The PDK used here is ASAP7 with modified .lib files: the timing, capacitance and power values were changed, while the .lef, .gds and wire RC files are unchanged. All results below are for the modified .lib, and differ from what the original PDK gives.

**src/rtl/or1200_cust5_sha3_absorb.sv**
```systemverilog
// l.cust5 SHA3 absorb front-end: packs operand words into rate-sized blocks, pads the final
// block, hands blocks to an external Keccak-f core and serves the returned digest word by word.
module or1200_cust5_sha3_absorb #(
  parameter int WORD_W      = 32,
  parameter int RATE_BITS   = 576,
  parameter int DIGEST_BITS = 512,
  parameter int SEL_W       = 6
) (
  input  logic                   clk,
  input  logic                   rst,
  input  logic                   cust5_valid,
  input  logic [4:0]             cust5_op,
  input  logic [SEL_W-1:0]       cust5_limm,
  input  logic [WORD_W-1:0]      operand_a,
  output logic                   stall,
  output logic [WORD_W-1:0]      result,
  output logic                   done,
  output logic                   err,
  output logic                   blk_valid,
  input  logic                   blk_ready,
  output logic [RATE_BITS-1:0]   blk_data,
  output logic                   blk_first,
  output logic                   blk_last,
  input  logic                   dig_valid,
  input  logic [DIGEST_BITS-1:0] dig_data
);

  localparam int NW   = RATE_BITS / WORD_W;
  localparam int ND   = DIGEST_BITS / WORD_W;
  localparam int BPW  = WORD_W / 8;
  localparam int WC_W = $clog2(NW + 1);

  localparam logic [4:0] OP_HEAD  = 5'b00100;
  localparam logic [4:0] OP_BODY  = 5'b00010;
  localparam logic [4:0] OP_TAIL  = 5'b00001;
  localparam logic [4:0] OP_STORE = 5'b01000;

  typedef enum logic [2:0] {
    S_IDLE      = 3'd0,
    S_FILL      = 3'd1,
    S_SEND      = 3'd2,
    S_PAD       = 3'd3,
    S_SEND_LAST = 3'd4,
    S_WAIT_DIG  = 3'd5,
    S_DONE      = 3'd6
  } state_t;

  // The operand's top byte is the earliest message byte, but the block is little-endian by byte.
  function automatic logic [WORD_W-1:0] byte_rev(input logic [WORD_W-1:0] w);
    logic [WORD_W-1:0] r;
    r = '0;
    for (int i = 0; i < BPW; i++) begin
      r[8*i +: 8] = w[WORD_W-1-8*i -: 8];
    end
    return r;
  endfunction

  state_t                 state_q, state_d;
  logic [RATE_BITS-1:0]   buf_q, buf_d;
  logic [WC_W-1:0]        wcnt_q, wcnt_d;
  logic                   first_q, first_d;
  logic                   err_q, err_d;
  logic [DIGEST_BITS-1:0] digest_q, digest_d;
  logic [WORD_W-1:0]      result_q, result_d;

  logic busy_s;
  logic stall_s;
  logic acc_s;

  // Stall decode: only the block hand-off and digest wait hold the pipeline.
  always_comb begin
    busy_s  = state_q inside {S_SEND, S_PAD, S_SEND_LAST, S_WAIT_DIG};
    stall_s = cust5_valid & (cust5_op != OP_STORE) & busy_s;
    acc_s   = cust5_valid & ~stall_s;
  end

  // Next-state, buffer packing, padding, digest capture and STORE read-out.
  always_comb begin
    state_d  = state_q;
    buf_d    = buf_q;
    wcnt_d   = wcnt_q;
    first_d  = first_q;
    err_d    = err_q;
    digest_d = digest_q;
    result_d = result_q;

    if (acc_s && (cust5_op == OP_STORE)) begin
      if (int'(cust5_limm) < ND) begin
        result_d = digest_q[int'(cust5_limm)*WORD_W +: WORD_W];
      end else begin
        result_d = '0;
      end
    end else begin
      result_d = result_q;
    end

    case (state_q)
      S_IDLE, S_DONE, S_FILL: begin
        if (acc_s && (cust5_op == OP_HEAD)) begin
          buf_d                = '0;
          buf_d[WORD_W-1:0]    = byte_rev(operand_a);
          wcnt_d               = WC_W'(1);
          first_d              = 1'b1;
          err_d                = 1'b0;
          state_d              = S_FILL;
        end else if (acc_s && (state_q == S_FILL) && (cust5_op == OP_BODY)) begin
          buf_d[int'(wcnt_q)*WORD_W +: WORD_W] = byte_rev(operand_a);
          wcnt_d = wcnt_q + WC_W'(1);
          if ((wcnt_q + WC_W'(1)) == WC_W'(NW)) begin
            state_d = S_SEND;
          end else begin
            state_d = S_FILL;
          end
        end else if (acc_s && (state_q == S_FILL) && (cust5_op == OP_TAIL)) begin
          state_d = S_PAD;
        end else if (acc_s && ((cust5_op == OP_BODY) || (cust5_op == OP_TAIL))) begin
          err_d = 1'b1;
        end else begin
          state_d = state_q;
        end
      end
      S_SEND: begin
        if (blk_ready) begin
          buf_d   = '0;
          wcnt_d  = '0;
          first_d = 1'b0;
          state_d = S_FILL;
        end else begin
          state_d = S_SEND;
        end
      end
      S_PAD: begin
        // Word-granular messages never put the 0x06 byte on the final byte, but OR keeps 0x86 correct.
        buf_d[int'(wcnt_q)*WORD_W +: 8] = 8'h06;
        buf_d[RATE_BITS-1 -: 8]         = buf_d[RATE_BITS-1 -: 8] | 8'h80;
        state_d                         = S_SEND_LAST;
      end
      S_SEND_LAST: begin
        if (blk_ready) begin
          state_d = S_WAIT_DIG;
        end else begin
          state_d = S_SEND_LAST;
        end
      end
      S_WAIT_DIG: begin
        if (dig_valid) begin
          digest_d = dig_data;
          state_d  = S_DONE;
        end else begin
          state_d = S_WAIT_DIG;
        end
      end
      default: begin
        state_d = S_IDLE;
      end
    endcase
  end

  // State and datapath registers.
  always_ff @(posedge clk or posedge rst) begin
    if (rst) begin
      state_q  <= S_IDLE;
      buf_q    <= '0;
      wcnt_q   <= '0;
      first_q  <= 1'b0;
      err_q    <= 1'b0;
      digest_q <= '0;
      result_q <= '0;
    end else begin
      state_q  <= state_d;
      buf_q    <= buf_d;
      wcnt_q   <= wcnt_d;
      first_q  <= first_d;
      err_q    <= err_d;
      digest_q <= digest_d;
      result_q <= result_d;
    end
  end

  assign stall     = stall_s;
  assign result    = result_q;
  assign done      = (state_q == S_DONE);
  assign err       = err_q;
  assign blk_valid = (state_q == S_SEND) || (state_q == S_SEND_LAST);
  assign blk_last  = (state_q == S_SEND_LAST);
  assign blk_first = first_q;
  assign blk_data  = buf_q;

endmodule

```
**config.mk**
```make
export PLATFORM = asap7
export DESIGN_NAME = or1200_cust5_sha3_absorb
export DESIGN_NICKNAME = d
export VERILOG_FILES = /design/src/rtl/or1200_cust5_sha3_absorb.sv
export SDC_FILE = /design/constraint.sdc
export NUM_CORES = 2
export LEC_CHECK = 0
export BUFFER_PORTS_ARGS = -buffer_cell BUFx2_ASAP7_75t_R
export CAP_MARGIN = 10
export CORE_ASPECT_RATIO = 1.25
export CORE_MARGIN = 0.5
export CORE_UTILIZATION = 50
export CORNER = TC
export CTS_CLUSTER_DIAMETER = 15
export DETAILED_ROUTE_END_ITERATION = 12
export PLACE_DENSITY = 0.83
export SKIP_LAST_GASP = 1
export SYNTH_ARGS = -nofsm -noshare
export SYNTH_HDL_FRONTEND = slang
export SYNTH_SLANG_ARGS = --single-unit
export TC_NLDM_LIB_FILES = /design/modified/asap7sc7p5t_AO_RVT_TT_nldm_211120.lib /design/modified/asap7sc7p5t_INVBUF_RVT_TT_nldm_220122.lib /design/modified/asap7sc7p5t_OA_RVT_TT_nldm_211120.lib /design/modified/asap7sc7p5t_SIMPLE_RVT_TT_nldm_211120.lib /design/modified/asap7sc7p5t_SEQ_RVT_TT_nldm_220123.lib
```
**constraint.sdc**
```tcl
# times in ps, capacitances in fF
create_clock -name clk -period 11970 [get_ports clk]
set_input_delay 2394 -clock clk [delete_from_list [all_inputs] [get_ports clk]]
set_output_delay 2394 -clock clk [all_outputs]
set_load 2 [all_outputs]
```
**asap7_excerpts/config.mk**
```make
# Some lines of asap7/config.mk
# The design's config.mk overrides what is set with ?=.
export DONT_USE_CELLS          = *x1p*_ASAP7* *xp*_ASAP7*
export DONT_USE_CELLS          += SDF* ICG*
export IO_PLACER_H             ?= M4
export IO_PLACER_V             ?= M5
export MIN_ROUTING_LAYER       ?= M2
export MIN_CLK_ROUTING_LAYER   ?= M4
export MAX_ROUTING_LAYER       ?= M7
```
**asap7_excerpts/tech.lef**
```lef
# Some lines of asap7/lef/asap7_tech_1x_201209.lef
LAYER M2
  TYPE ROUTING ;
  DIRECTION HORIZONTAL ;
  WIDTH 0.018 ;
  PITCH 0.045 0.036 ;
END M2
LAYER M3
  TYPE ROUTING ;
  DIRECTION VERTICAL ;
  PITCH 0.036 ;
  WIDTH 0.018 ;
END M3
LAYER M4
  TYPE ROUTING ;
  DIRECTION HORIZONTAL ;
  PITCH 0.048 ;
  WIDTH 0.024 ;
END M4
LAYER M5
  TYPE ROUTING ;
  DIRECTION VERTICAL ;
  PITCH 0.048 ;
  WIDTH 0.024 ;
END M5
LAYER M6
  TYPE ROUTING ;
  DIRECTION HORIZONTAL ;
  PITCH 0.064 ;
  WIDTH 0.032 ;
END M6
LAYER M7
  TYPE ROUTING ;
  DIRECTION VERTICAL ;
  PITCH 0.064 ;
  WIDTH 0.032 ;
  TYPE ROUTING ;
  DIRECTION VERTICAL ;
END M7
# Some lines of asap7/lef/asap7sc7p5t_28_R_1x_220121a.lef
SITE asap7sc7p5t
  CLASS CORE ;
  SIZE 0.054 BY 0.270 ;
END asap7sc7p5t
```
**asap7_excerpts/setRC.tcl**
```tcl
# Some lines of asap7/setRC.tcl
# kohm/um and fF/um, for estimates until the routed wires are extracted.
set_layer_rc -layer M2 -resistance 4.62311E-02 -capacitance 1.84542E-01
set_layer_rc -layer M3 -resistance 3.63251E-02 -capacitance 1.53955E-01
set_layer_rc -layer M4 -resistance 2.03083E-02 -capacitance 1.89434E-01
set_layer_rc -layer M5 -resistance 1.93005E-02 -capacitance 1.71593E-01
set_layer_rc -layer M6 -resistance 1.18619E-02 -capacitance 1.76146E-01
set_layer_rc -layer M7 -resistance 1.25311E-02 -capacitance 1.47030E-01
set_wire_rc -signal -resistance 3.23151E-02 -capacitance 1.73323E-01
set_wire_rc -clock -resistance 5.13971E-02 -capacitance 1.44549E-01
```
**asap7_excerpts/modified/cells.lib**
```liberty
/* Modified .lib (not the original ASAP7 values) */
/* Excerpt of the modified library that the flow read. Cells: for some kinds of gate, the type with
   the most instances after synthesis. Some cells of the worst setup path after layout are included.
   Delay tables are given for some arcs of that path, cut to the rows and columns near its slews and
   loads. The other tables are samples, cut to their first index points. Units and nominal
   conditions, the same in each file, are given once. Everything else is left out. */
/* /design/modified/asap7sc7p5t_AO_RVT_TT_nldm_211120.lib (modified) */
library (asap7sc7p5t_AO_RVT_TT_nldm_211120) {
  delay_model : table_lookup;
  capacitive_load_unit (1,ff);
  leakage_power_unit : "1pW";
  time_unit : "1ps";
  voltage_unit : "1V";
  input_threshold_pct_fall : 50;
  input_threshold_pct_rise : 50;
  nom_voltage : 0.7;
  output_threshold_pct_fall : 50;
  output_threshold_pct_rise : 50;
  slew_lower_threshold_pct_fall : 10;
  slew_lower_threshold_pct_rise : 10;
  slew_upper_threshold_pct_fall : 90;
  slew_upper_threshold_pct_rise : 90;
  lu_table_template (delay_template_7x7_x1) {
    variable_1 : input_net_transition;
    variable_2 : total_output_net_capacitance;
  }
  cell (AO32x1_ASAP7_75t_R) {
    area : 0.11664;
    leakage_power () {
      value : 250.98;
    }
    pin (Y) {
      direction : output;
      function : "(A1 * A2 * A3) + (B1 * B2)";
      timing () {
        related_pin : "A1";
        timing_sense : positive_unate;
        timing_type : combinational;
        cell_rise (delay_template_7x7_x1) {
          index_1 ("5, 10, 20");
          index_2 ("0.72, 1.44, 2.88");
          values ( \
            "32.4055, 37.78, 47.1966", \
            "34.2993, 39.7525, 49.1656", \
            "38.7923, 44.2309, 53.6435" \
          );
        }
      }
    }
    pin (A1) {
      direction : input;
      capacitance : 0.437087;
    }
    pin (A2) {
      direction : input;
      capacitance : 0.362679;
    }
    pin (A3) {
      direction : input;
      capacitance : 0.404834;
    }
    pin (B1) {
      direction : input;
      capacitance : 0.385454;
    }
    pin (B2) {
      direction : input;
      capacitance : 0.348986;
    }
  }
}
/* /design/modified/asap7sc7p5t_INVBUF_RVT_TT_nldm_220122.lib (modified) */
library (asap7sc7p5t_INVBUF_RVT_TT_nldm_211120) {
  lu_table_template (delay_template_7x7_x1) {
    variable_1 : input_net_transition;
    variable_2 : total_output_net_capacitance;
  }
  cell (BUFx2_ASAP7_75t_R) {
    area : 0.0729;
    leakage_power () {
      value : 237.381;
    }
    pin (Y) {
      direction : output;
      function : "A";
      timing () {
        related_pin : "A";
        timing_sense : positive_unate;
        timing_type : combinational;
        cell_rise (delay_template_7x7_x1) {
          index_1 ("5, 10");
          index_2 ("2.88, 5.76, 11.52");
          values ( \
            "29.5124, 38.2198, 54.8898", \
            "32.0016, 40.8685, 57.4393" \
          );
        }
        cell_fall (delay_template_7x7_x1) {
          index_1 ("5, 10, 20, 40");
          index_2 ("1.44, 2.88");
          values ( \
            "26.5954, 30.9855", \
            "29.0222, 33.4436", \
            "34.3214, 38.6195", \
            "43.5907, 48.1271" \
          );
        }
      }
    }
    pin (A) {
      direction : input;
      capacitance : 0.683877;
    }
  }
  cell (INVx1_ASAP7_75t_R) {
    area : 0.04374;
    leakage_power () {
      value : 113.573;
    }
    pin (Y) {
      direction : output;
      function : "!A";
      timing () {
        related_pin : "A";
        timing_sense : negative_unate;
        timing_type : combinational;
        cell_fall (delay_template_7x7_x1) {
          index_1 ("20, 40");
          index_2 ("0.72, 1.44");
          values ( \
            "9.90398, 13.1068", \
            "13.0036, 17.4661" \
          );
        }
      }
    }
    pin (A) {
      direction : input;
      capacitance : 0.725316;
    }
  }
}
/* /design/modified/asap7sc7p5t_OA_RVT_TT_nldm_211120.lib (modified) */
library (asap7sc7p5t_OA_RVT_TT_nldm_211120) {
  lu_table_template (delay_template_7x7_x1) {
    variable_1 : input_net_transition;
    variable_2 : total_output_net_capacitance;
  }
  power_lut_template (power_template_7x7_x1) {
    variable_1 : input_transition_time;
    variable_2 : total_output_net_capacitance;
  }
  cell (OA21x2_ASAP7_75t_R) {
    area : 0.10206;
    leakage_power () {
      value : 348.531;
    }
    pin (Y) {
      direction : output;
      function : "(A1 * B) + (A2 * B)";
      timing () {
        related_pin : "A1";
        timing_sense : positive_unate;
        timing_type : combinational;
        cell_rise (delay_template_7x7_x1) {
          index_1 ("5, 10, 20");
          index_2 ("1.44, 2.88");
          values ( \
            "19.7728, 23.2299", \
            "21.1985, 24.6533", \
            "24.3016, 27.704" \
          );
        }
      }
      internal_power () {
        related_pin : "B";
        when : "(!A1 * A2)";
        rise_power (power_template_7x7_x1) {
          index_1 ("5, 10, 20");
          index_2 ("1.44, 2.88");
          values ( \
            "0.197377, 0.206915", \
            "0.193169, 0.20242", \
            "0.188414, 0.192696" \
          );
        }
      }
    }
    pin (A1) {
      direction : input;
      capacitance : 0.665621;
    }
    pin (A2) {
      direction : input;
      capacitance : 0.701869;
    }
    pin (B) {
      direction : input;
      capacitance : 0.687185;
    }
  }
}
/* /design/modified/asap7sc7p5t_SIMPLE_RVT_TT_nldm_211120.lib (modified) */
library (asap7sc7p5t_SIMPLE_RVT_TT_nldm_211120) {
  lu_table_template (delay_template_7x7_x1) {
    variable_1 : input_net_transition;
    variable_2 : total_output_net_capacitance;
  }
  power_lut_template (power_template_7x7_x1) {
    variable_1 : input_transition_time;
    variable_2 : total_output_net_capacitance;
  }
  cell (AND2x2_ASAP7_75t_R) {
    area : 0.08748;
    leakage_power () {
      value : 263.623;
    }
    pin (Y) {
      direction : output;
      function : "(A * B)";
    }
    pin (A) {
      direction : input;
      capacitance : 0.512326;
    }
    pin (B) {
      direction : input;
      capacitance : 0.557901;
    }
  }
  cell (AND3x1_ASAP7_75t_R) {
    area : 0.08748;
    pin (Y) {
      direction : output;
      function : "(A * B * C)";
      timing () {
        related_pin : "C";
        timing_sense : positive_unate;
        timing_type : combinational;
        cell_fall (delay_template_7x7_x1) {
          index_1 ("10, 20, 40");
          index_2 ("0.72, 1.44");
          values ( \
            "23.7131, 27.4543", \
            "28.484, 32.2142", \
            "36.1089, 39.997" \
          );
        }
      }
    }
    pin (A) {
      direction : input;
      capacitance : 0.62514;
    }
    pin (B) {
      direction : input;
      capacitance : 0.586196;
    }
    pin (C) {
      direction : input;
      capacitance : 0.585427;
    }
  }
  cell (NAND2x1_ASAP7_75t_R) {
    area : 0.08748;
    leakage_power () {
      value : 135.029;
    }
    pin (Y) {
      direction : output;
      function : "(!A) + (!B)";
      timing () {
        related_pin : "A";
        timing_sense : negative_unate;
        timing_type : combinational;
        cell_rise (delay_template_7x7_x1) {
          index_1 ("5, 10");
          index_2 ("0.72, 1.44, 2.88");
          values ( \
            "14.5279, 18.6778, 26.7719", \
            "16.9295, 21.2156, 29.2827" \
          );
        }
      }
      internal_power () {
        related_pin : "B";
        rise_power (power_template_7x7_x1) {
          index_1 ("5, 10, 20");
          index_2 ("0.72, 1.44");
          values ( \
            "0.16675, 0.173383", \
            "0.16019, 0.165387", \
            "0.1537, 0.157654" \
          );
        }
      }
    }
    pin (A) {
      direction : input;
      capacitance : 0.910968;
    }
    pin (B) {
      direction : input;
      capacitance : 0.911105;
    }
  }
  cell (NOR2x1_ASAP7_75t_R) {
    area : 0.08748;
    leakage_power () {
      value : 109.964;
    }
    pin (Y) {
      direction : output;
      function : "(!A * !B)";
      timing () {
        related_pin : "A";
        timing_sense : negative_unate;
        timing_type : combinational;
        cell_rise (delay_template_7x7_x1) {
          index_1 ("5, 10");
          index_2 ("0.72, 1.44");
          values ( \
            "8.07165, 10.5117", \
            "9.37932, 11.8386" \
          );
        }
      }
    }
    pin (A) {
      direction : input;
      capacitance : 1.02139;
    }
    pin (B) {
      direction : input;
      capacitance : 1.03752;
    }
  }
  cell (OR3x1_ASAP7_75t_R) {
    area : 0.08748;
    leakage_power () {
      value : 204.488;
    }
    pin (Y) {
      direction : output;
      function : "(A) + (B) + (C)";
    }
    pin (A) {
      direction : input;
      capacitance : 0.585594;
    }
    pin (B) {
      direction : input;
      capacitance : 0.547531;
    }
    pin (C) {
      direction : input;
      capacitance : 0.547815;
    }
  }
  cell (OR5x1_ASAP7_75t_R) {
    area : 0.11664;
    pin (Y) {
      direction : output;
      function : "(A) + (B) + (C) + (D) + (E)";
      timing () {
        related_pin : "A";
        timing_sense : positive_unate;
        timing_type : combinational;
        cell_fall (delay_template_7x7_x1) {
          index_1 ("10, 20, 40");
          index_2 ("0.72, 1.44");
          values ( \
            "32.3319, 36.2334", \
            "34.1129, 38.0201", \
            "38.7555, 42.5164" \
          );
        }
      }
    }
    pin (A) {
      direction : input;
      capacitance : 0.511494;
    }
    pin (B) {
      direction : input;
      capacitance : 0.46497;
    }
    pin (C) {
      direction : input;
      capacitance : 0.463326;
    }
    pin (D) {
      direction : input;
      capacitance : 0.46395;
    }
    pin (E) {
      direction : input;
      capacitance : 0.500885;
    }
  }
  cell (TIEHIx1_ASAP7_75t_R) {
    area : 0.04374;
    leakage_power () {
      value : 2.34991;
    }
    pin (H) {
      direction : output;
      function : "1";
    }
  }
  cell (XNOR2x2_ASAP7_75t_R) {
    area : 0.16038;
    leakage_power () {
      value : 510.92;
    }
    pin (Y) {
      direction : output;
      function : "(A * B) + (!A * !B)";
      timing () {
        related_pin : "A";
        timing_sense : positive_unate;
        timing_type : combinational;
        when : "B";
        cell_rise (delay_template_7x7_x1) {
          index_1 ("5, 10");
          index_2 ("1.44, 2.88");
          values ( \
            "19.4394, 22.72", \
            "20.4643, 23.7446" \
          );
        }
      }
    }
    pin (A) {
      direction : input;
      capacitance : 0.865663;
    }
    pin (B) {
      direction : input;
      capacitance : 0.83691;
    }
  }
}
/* /design/modified/asap7sc7p5t_SEQ_RVT_TT_nldm_220123.lib (modified) */
library (asap7sc7p5t_SEQ_RVT_TT_nldm_220123) {
  lu_table_template (delay_template_7x7) {
    variable_1 : input_net_transition;
    variable_2 : total_output_net_capacitance;
  }
  power_lut_template (passive_power_template_7x1) {
    variable_1 : input_transition_time;
  }
  cell (DFFASRHQNx1_ASAP7_75t_R) {
    area : 0.37908;
    leakage_power () {
      value : 747.357;
    }
    pin (QN) {
      direction : output;
      function : "IQN";
      timing () {
        related_pin : "CLK";
        timing_sense : non_unate;
        timing_type : rising_edge;
        cell_rise (delay_template_7x7) {
          index_1 ("5, 10");
          index_2 ("0.72, 1.44, 2.88");
          values ( \
            "71.8004, 79.0616, 91.0022", \
            "74.215, 81.4738, 93.4226" \
          );
        }
      }
    }
    pin (CLK) {
      direction : input;
      capacitance : 0.59714;
      internal_power () {
        when : "(!D * !RESETN * !SETN * !QN)";
        rise_power (passive_power_template_7x1) {
          index_1 ("5, 10, 20");
          values ( \
            "0.309736, 0.306365, 0.300704" \
          );
        }
      }
    }
    pin (D) {
      direction : input;
      capacitance : 0.724566;
    }
    pin (RESETN) {
      direction : input;
      capacitance : 0.954329;
    }
    pin (SETN) {
      direction : input;
      capacitance : 1.39249;
    }
    ff (IQN,IQNN) {
      clear : "!SETN";
      clocked_on : "CLK";
      next_state : "!D";
      preset : "!RESETN";
    }
  }
}
```
(results with the modified .lib)
# --- Yosys cells after proc, flatten, opt, wreduce, memory -nomap -nowiden ---
# Cells that the tools add are included.
word_totals:
  out_inout_bits: 614
  in_bits: 560
  word_cells: 82
  register_bits: 1130
classes:
  shift: 5
  addsub: 2
  eq_ne: 18
  n_bitwise: 4
  magnitude_cmp: 1
  mux: 26
  reduce_logical: 19
ops:
  columns: ["operator", "n"]
  rows:
  - ["576-bit 2-to-1 mux", 3]
  - ["576-bit case mux with 3 select lines", 1]
  - ["576-bit bitwise mux", 2]
  - ["32-bit by 33-bit variable shift with 576-bit output (first input constant)", 1]
  - ["8-bit by 33-bit variable shift with 576-bit output (first input constant)", 1]
  - ["32-bit by 33-bit variable part select with 576-bit output", 1]
  - ["8-bit by 33-bit variable part select with 576-bit output (first input constant)", 1]
  - ["512-bit by 12-bit variable part select with 32-bit output", 1]
  - ["10-bit negation with 33-bit output", 1]
  - ["32-bit 2-to-1 mux", 1]
  - ["5-bit 2-to-1 mux", 3]
  - ["3-bit case mux with 5 select lines", 1]
  - ["5-bit case mux with 2 select lines", 1]
  - ["3-bit equality test (second input constant)", 3]
  - ["3-bit 2-to-1 mux", 3]
  - ["3-bit AND reduction", 3]
  - ["2-bit inequality test (second input constant)", 4]
  - ["1-bit 2-to-1 mux", 7]
  - ["3-bit by 2-bit equality test with 1-bit output (second input constant)", 2]
  - ["1-bit logical AND", 6]
  - ["6-bit by 5-bit < comparator with 1-bit output (second input constant)", 1]
  - ["2-bit 2-to-1 mux", 3]
  - ["5-bit by 1-bit adder with 5-bit output (second input constant)", 1]
  - ["5-bit by 1-bit equality test with 1-bit output (second input constant)", 1]
  - ["19 further kinds", 23]

# --- Longest topological paths before layout ---
logic_depth:
  word_depth: 11
  mapped_depth: 9
  ltp_nobuf: 5

# --- Least setup slack after synthesis ---
# Ideal clock, no wire load.
synth_path:
  kind: "input-to-output"
  startpoint: "in cust5_op[0]"
  endpoint: "out stall"
  stages: 2
  setup_slack_ps: 7113.2
  required_time_ps: 9576.0
  n_path_buf: 0
  arrival_time_ps: 2462.8
  path_cell_list: "OR5x1 > AND3x1"
synth_via:
  elab_chain_cells: 3
synth_rtl:
  columns: ["element", "line", "source"]
  rows:
  - ["start, declared", "12", "input logic [4:0] cust5_op,"]
  - ["5-bit by 4-bit inequality test with 1-bit output", "73", "stall_s = cust5_valid & (cust5_op != OP_STORE) & busy_s;"]
  - ["1-bit bitwise AND (2 in a row)", "73", null]
  - ["end, declared", "15", "output logic stall,"]
# No other way between the ends.

# --- Worst setup path in the final report ---
layout_path:
  startpoint: "in cust5_op[3]"
  endpoint: "out stall"
# Same word-level chain as after synthesis.

# --- The excerpt's cells in the synthesized netlist ---
synth_cells_by_type:
  columns: ["cell_type", "n", "area_um2"]
  rows:
  - ["DFFASRHQNx1", 1130, 428.360]
  - ["INVx1", 912, 39.891]
  - ["NAND2x1", 809, 70.771]
  - ["OA21x2", 517, 52.765]
  - ["BUFx2", 446, 32.513]
  - ["OR3x1", 154, 13.472]
  - ["AO32x1", 131, 15.280]
  - ["AND2x2", 22, 1.925]
  - ["AND3x1", 20, 1.750]
  - ["OR5x1", 6, 0.700]
  - ["NOR2x1", 5, 0.437]
  - ["XNOR2x2", 2, 0.321]
  - ["TIEHIx1", 1, 0.044]
  - ["types not in the excerpt (34)", 1039, 133.436]
  - ["total", 5194, 791.665]

# --- Slew, load and delay along the final worst setup path ---
# Loads are pin plus wire capacitance. Wire resistance can move a delay away from a plain table lookup.
layout_path_start:
  kind: "input-to-output"
  input_arrival_ps: 2394.0
layout_path_arcs:
  columns: ["cell_type", "pins", "edge_in_out", "input_wire_delay_ps", "in_slew_ps", "load_fF", "cell_delay_ps", "t_out_ps"]
  rows:
  - ["BUFx2", "A to Y", "rise to rise", 0.1, 0.2, 4.79, 32.4, 2426.5]
  - ["INVx1", "A to Y", "rise to fall", 0.6, 36.9, 0.98, 14.0, 2441.1]
  - ["OR5x1", "A to Y", "fall to fall", 0.1, 15.2, 0.82, 33.8, 2475.0]
  - ["AND3x1", "C to Y", "fall to fall", 0.1, 14.3, 1.14, 27.9, 2502.9]
  - ["BUFx2", "A to Y", "fall to fall", 0.1, 16.2, 2.28, 34.7, 2537.8]
layout_capture:
  arrival_time_ps: 2538.1
  required_time_ps: 9576.0
  setup_slack_ps: 7037.9

(results with the modified .lib)
==> flow_summary.html <==
<table>
<tr><th>Metric</th><th>Value</th></tr>
<tr><th colspan="2">Status</th></tr>
<tr><td>Result of the run</td><td>complete, no violations</td></tr>
<tr><th colspan="2">Routing</th></tr>
<tr><td>Routed length on M4</td><td>4.87 mm</td></tr>
<tr><td>Number of routed nets with antenna violations</td><td>0</td></tr>
<tr><td>Total routed wire length on the M2 layer</td><td>5.79 mm</td></tr>
<tr><td>Wire length reported by the detailed router</td><td>23.4 mm</td></tr>
<tr><td>Amount of wire on M3 after detailed routing</td><td>11.5 mm</td></tr>
<tr><td>Number of DRC violations after detailed routing</td><td>0</td></tr>
<tr><td>Number of DRC markers in iteration 0</td><td>2154</td></tr>
<tr><td>Count of vias placed by the detailed router</td><td>59000</td></tr>
<tr><td>Routed vias/inst</td><td>7.86</td></tr>
<tr><td>Routed wire length per instance</td><td>3.12 um</td></tr>
<tr><td>Pre-antenna DRT Iters</td><td>7</td></tr>
<tr><th colspan="2">CTS</th></tr>
<tr><td>Clock slew at the register clock pins of the worst setup and hold paths</td><td>35 ps</td></tr>
<tr><td>Num Clock Sinks</td><td>1130</td></tr>
<tr><td>Number of hold buffers added after cts</td><td>0</td></tr>
<tr><td>Inserted Clock Buffers</td><td>51</td></tr>
<tr><td>CTS tree</td><td>built</td></tr>
<tr><td>Post-CTS sizing</td><td>0</td></tr>
<tr><td>Number of levels in the clock H-tree</td><td>2</td></tr>
<tr><td>Root buffer selected by CTS</td><td>BUFx16f_ASAP7_75t_R</td></tr>
<tr><td>Clock latency reported for the late side of the worst-skew pair</td><td>163 ps</td></tr>
<tr><td>Largest buffer count on any clock path</td><td>3</td></tr>
<tr><td>Buffers inserted during post-CTS setup optimization</td><td>0</td></tr>
<tr><th colspan="2">Critical path</th></tr>
<tr><td>CP required</td><td>9576 ps</td></tr>
<tr><td>Arrival time worst endpoint</td><td>2538 ps</td></tr>
<tr><td>CP Cell Sequence</td><td>BUFx2 &gt; INVx1 &gt; OR5x1 &gt; AND3x1 &gt; BUFx2</td></tr>
<tr><td>Critical-path top delay cell</td><td>BUFx2_ASAP7_75t_R</td></tr>
<tr><td>Critical Path End Type</td><td>output port</td></tr>
<tr><td>Largest incremental delay on the critical path</td><td>35 ps</td></tr>
<tr><td>Most used cell along the critical path</td><td>BUFx2_ASAP7_75t_R</td></tr>
<tr><td>Kind of cell adding the most delay to the critical path</td><td>buffers and inverters</td></tr>
<tr><td>CP max FO</td><td>5</td></tr>
<tr><td>Setup slack of the worst register-to-register path</td><td>10785 ps</td></tr>
<tr><td>Worst setup path class</td><td>in2out</td></tr>
<tr><td>Kind of launch point of the worst setup path</td><td>input port</td></tr>
<tr><td>Number of buffer and inverter stages on the critical path</td><td>3</td></tr>
<tr><th colspan="2">GRT</th></tr>
<tr><td>Maximum number of pins on one net before global-route repair</td><td>98</td></tr>
<tr><td>Vias in the first global route</td><td>51500</td></tr>
<tr><td>Wire length of the first global-routing pass</td><td>33.0 mm</td></tr>
<tr><td>Total global-route track usage</td><td>0.164</td></tr>
<tr><td>Total overflow reported by the global router</td><td>0</td></tr>
<tr><th colspan="2">Logic synthesis</th></tr>
<tr><td>Library cell occupying the most area in the post-synthesis netlist</td><td>DFFASRHQNx1_ASAP7_75t_R</td></tr>
<tr><td>Adder-cell share of the synthesized area</td><td>0</td></tr>
<tr><td>Count leader, synth</td><td>DFFASRHQNx1_ASAP7_75t_R</td></tr>
<tr><td>Primary flip-flop cell chosen by synthesis mapping</td><td>DFFASRHQNx1_ASAP7_75t_R</td></tr>
<tr><td>Average cell area after synthesis</td><td>0.152 um^2</td></tr>
<tr><td>Count of unique library cells instantiated by Yosys</td><td>47</td></tr>
<tr><td>Compound-cell area share of the yosys netlist</td><td>0.226</td></tr>
<tr><td>Seq cells post-synth</td><td>1130</td></tr>
<tr><td>Biggest area contributors in the synthesized netlist</td><td>DFFASRHQNx1_ASAP7_75t_R, NAND2x1_ASAP7_75t_R, OAI22x1_ASAP7_75t_R, OA21x2_ASAP7_75t_R, INVx1_ASAP7_75t_R</td></tr>
<tr><td>Async set-or-reset flop fraction in the synthesized netlist</td><td>1.00</td></tr>
<tr><td>Synthesized instance count</td><td>5194</td></tr>
<tr><td>Top cells by instance count after synthesis</td><td>DFFASRHQNx1_ASAP7_75t_R, INVx1_ASAP7_75t_R, NAND2x1_ASAP7_75t_R</td></tr>
<tr><td>Largest family of logic cells by synthesized area</td><td>compound AO/OA/AOI/OAI gates</td></tr>
<tr><td>Register area share after synthesis</td><td>0.541</td></tr>
<tr><td>Top-area cell type share of the netlist area</td><td>0.541</td></tr>
<tr><td>Syn. warnings</td><td>1</td></tr>
<tr><td>Simple-gate share of the synthesized area</td><td>0.124</td></tr>
<tr><td>Area share of xor/xnor cells in the synthesized design</td><td>0.000608</td></tr>
<tr><td>Synthesized area</td><td>792 um^2</td></tr>
<tr><th colspan="2">Floorplan</th></tr>
<tr><td>Die width</td><td>36.6 um</td></tr>
<tr><td>Area enclosed by the die boundary</td><td>0.00166 mm^2</td></tr>
<tr><td>Count of standard-cell rows</td><td>164</td></tr>
<tr><td>Ports placed on the boundary</td><td>1174</td></tr>
<tr><td>Area of the core</td><td>0.00157 mm^2</td></tr>
<tr><td>Die height</td><td>45.5 um</td></tr>
<tr><td>Initial standard-cell utilization of the core</td><td>0.503</td></tr>
<tr><th colspan="2">Power</th></tr>
<tr><td>Cell Pwr Density</td><td>662 mW/mm^2</td></tr>
<tr><td>Static leakage</td><td>1290 nW</td></tr>
<tr><td>Worst IR Drop VDD</td><td>0.000259 V</td></tr>
<tr><td>Overall power consumption</td><td>0.615 mW</td></tr>
<tr><th colspan="2">STA</th></tr>
<tr><td>Sum Neg Setup Slack</td><td>0 ps</td></tr>
<tr><td>Fraction of the cycle the final worst path needs</td><td>0.412</td></tr>
<tr><td>Remaining max-slew budget at the tightest pin</td><td>0.00204</td></tr>
<tr><td>Post-route minimum period</td><td>4932 ps</td></tr>
<tr><td>Final hold slack</td><td>77.7 ps</td></tr>
<tr><td>Maximum clock frequency</td><td>0.203 GHz</td></tr>
<tr><td>Transition time of the tightest slew-check pin</td><td>319 ps</td></tr>
<tr><td>Setup repair after global routing missed its margin</td><td>no</td></tr>
<tr><td>Worst-case clock skew</td><td>22.7 ps</td></tr>
<tr><td>Total count of hold-check failures in the final report</td><td>0</td></tr>
<tr><td>Setup Viol. Count Final</td><td>0</td></tr>
<tr><td>Count of final max-slew check failures</td><td>0</td></tr>
<tr><th colspan="2">Placement</th></tr>
<tr><td>Post-Place Cells</td><td>7413</td></tr>
<tr><td>Post-Place Cell Area</td><td>900 um^2</td></tr>
<tr><td>Final RePlAce weighted congestion</td><td>0.643</td></tr>
<tr><td>Half-perimeter wire length after placement</td><td>17.9 mm</td></tr>
<tr><td>Count of buffers from port buffering</td><td>1173</td></tr>
<tr><th colspan="2">Flow run</th></tr>
<tr><td>Max cap viols</td><td>0</td></tr>
<tr><th colspan="2">Final layout</th></tr>
<tr><td>Diode count</td><td>0</td></tr>
<tr><td>Net count, final</td><td>7615</td></tr>
<tr><td>Cell Count, Final, Fillers Out</td><td>7507</td></tr>
<tr><td>Finished layout cell area</td><td>929 um^2</td></tr>
<tr><td>Fraction of final layout cells sized beyond drive strength 1</td><td>0.318</td></tr>
<tr><td>Synthesis-to-layout area growth</td><td>17.3%</td></tr>
<tr><th colspan="2">Worst hold path</th></tr>
<tr><td>Class of the worst hold path</td><td>reg2reg</td></tr>
</table>
## final cells by class
type                       instances  area, um^2
clock inverter                    11        2.27
clock buffer                      83        26.7
inverter                         914        40.1
sequential                      1130         428
multi-input combinational       2590         277
tie                             1130        49.4
fill                            7274         644
timing repair buffer            1238        92.7
tap                              411        12.0
## state kept, by name, indices dropped and copies added, names as in the netlist
signal	flops
blk_data	576
result	32
err	1
blk_first	1
digest_q	512
wcnt_q	5
state_q	3
## cell usage in the layout, fill, tap and decap left out, drive strengths merged, types with 2 or more instances in the layout
cell / synthesis / layout
AO32: 132 / 132
OA21: 517 / 517
OAI21: 9 / 9
AOI211: 2 / 2
NAND2: 810 / 810
OR5: 6 / 6
AND2: 24 / 24
AOI21: 9 / 9
OA211: 291 / 291
AO33: 32 / 32
AO221: 6 / 6
AO21: 51 / 51
OR2: 4 / 4
AND3: 22 / 22
AND5: 6 / 6
TIEHI: 1 / 1130
OAI22: 390 / 390
BUF: 559 / 1321
DFFASRHQN: 1130 / 1130
XNOR2: 2 / 2
NAND3: 5 / 5
CKINVDC: 0 / 4
OR3: 154 / 154
AOI22: 3 / 3
NOR2: 5 / 5
OR4: 46 / 46
AO22: 50 / 50
AND4: 10 / 10
INV: 914 / 921
## through the flow
step | setup WS [ps] | utilization
detailed placement | 7038 | 0.572
global route | 7032 | 0.590
finish | 7038 | 0.590
global placement | 7035 | 0.572
floorplan | 5612 | -
CTS | 7038 | 0.590
## cells by family (layout without fill, tap and decap cells)
group / Yosys count / in the layout
compound gates: 1494 / 1494
flops: 1130 / 1130
xor+xnor: 3 / 3
simple gates: 1093 / 1093
buf+inv: 1473 / 2246
other cells: 1 / 1130
## routing by layer
layer  vias to the layer above  part of all wire  GRT usage
M7                           -                 0          0
M6                           0            0.0012          0
M5                          18             0.055     0.0537
M4                         752              0.21     0.0851
M3                        6666              0.49      0.336
M2                       31900              0.25      0.333
M1                       19700                 -          -
## worst register-to-register path, delay by kind of cell, from the launching register on
| family | cells | stage delay [ps] |
|---|---|---|
| AND/OR/NAND/NOR | 2 | 204 |
| buffers and inverters | 5 | 693 |
| flip-flops | 1 | 170 |
| AO/OA/AOI/OAI | 1 | 87 |
## worst paths after layout
path                                           start                         to  cells after the start
hold reg to reg            blk_data[127]$_DFFE_PP0P_  blk_data[127]$_DFFE_PP0P_                      1
setup / recovery                         cust5_op[3]                      stall                      5
max in group asynchronous                        rst  blk_data[416]$_DFFE_PP0P_                      7
setup reg to reg              state_q[2]$_DFFE_PP0P_  digest_q[238]$_DFFE_PP0P_                      8
hold / removal             blk_data[127]$_DFFE_PP0P_  blk_data[127]$_DFFE_PP0P_                      1
min in group asynchronous                        rst  digest_q[471]$_DFFE_PP0P_                      2
## power breakdown
part / total [mW] / switching (mW) / internal [mW] / leakage (nW)
Clock: 0.126 / 0.0474 / 0.0785 / 78.4
Combinational: 0.255 / 0.133 / 0.121 / 715
Sequential: 0.234 / 0.0385 / 0.195 / 494
Power figures use the tool's default switching activity.
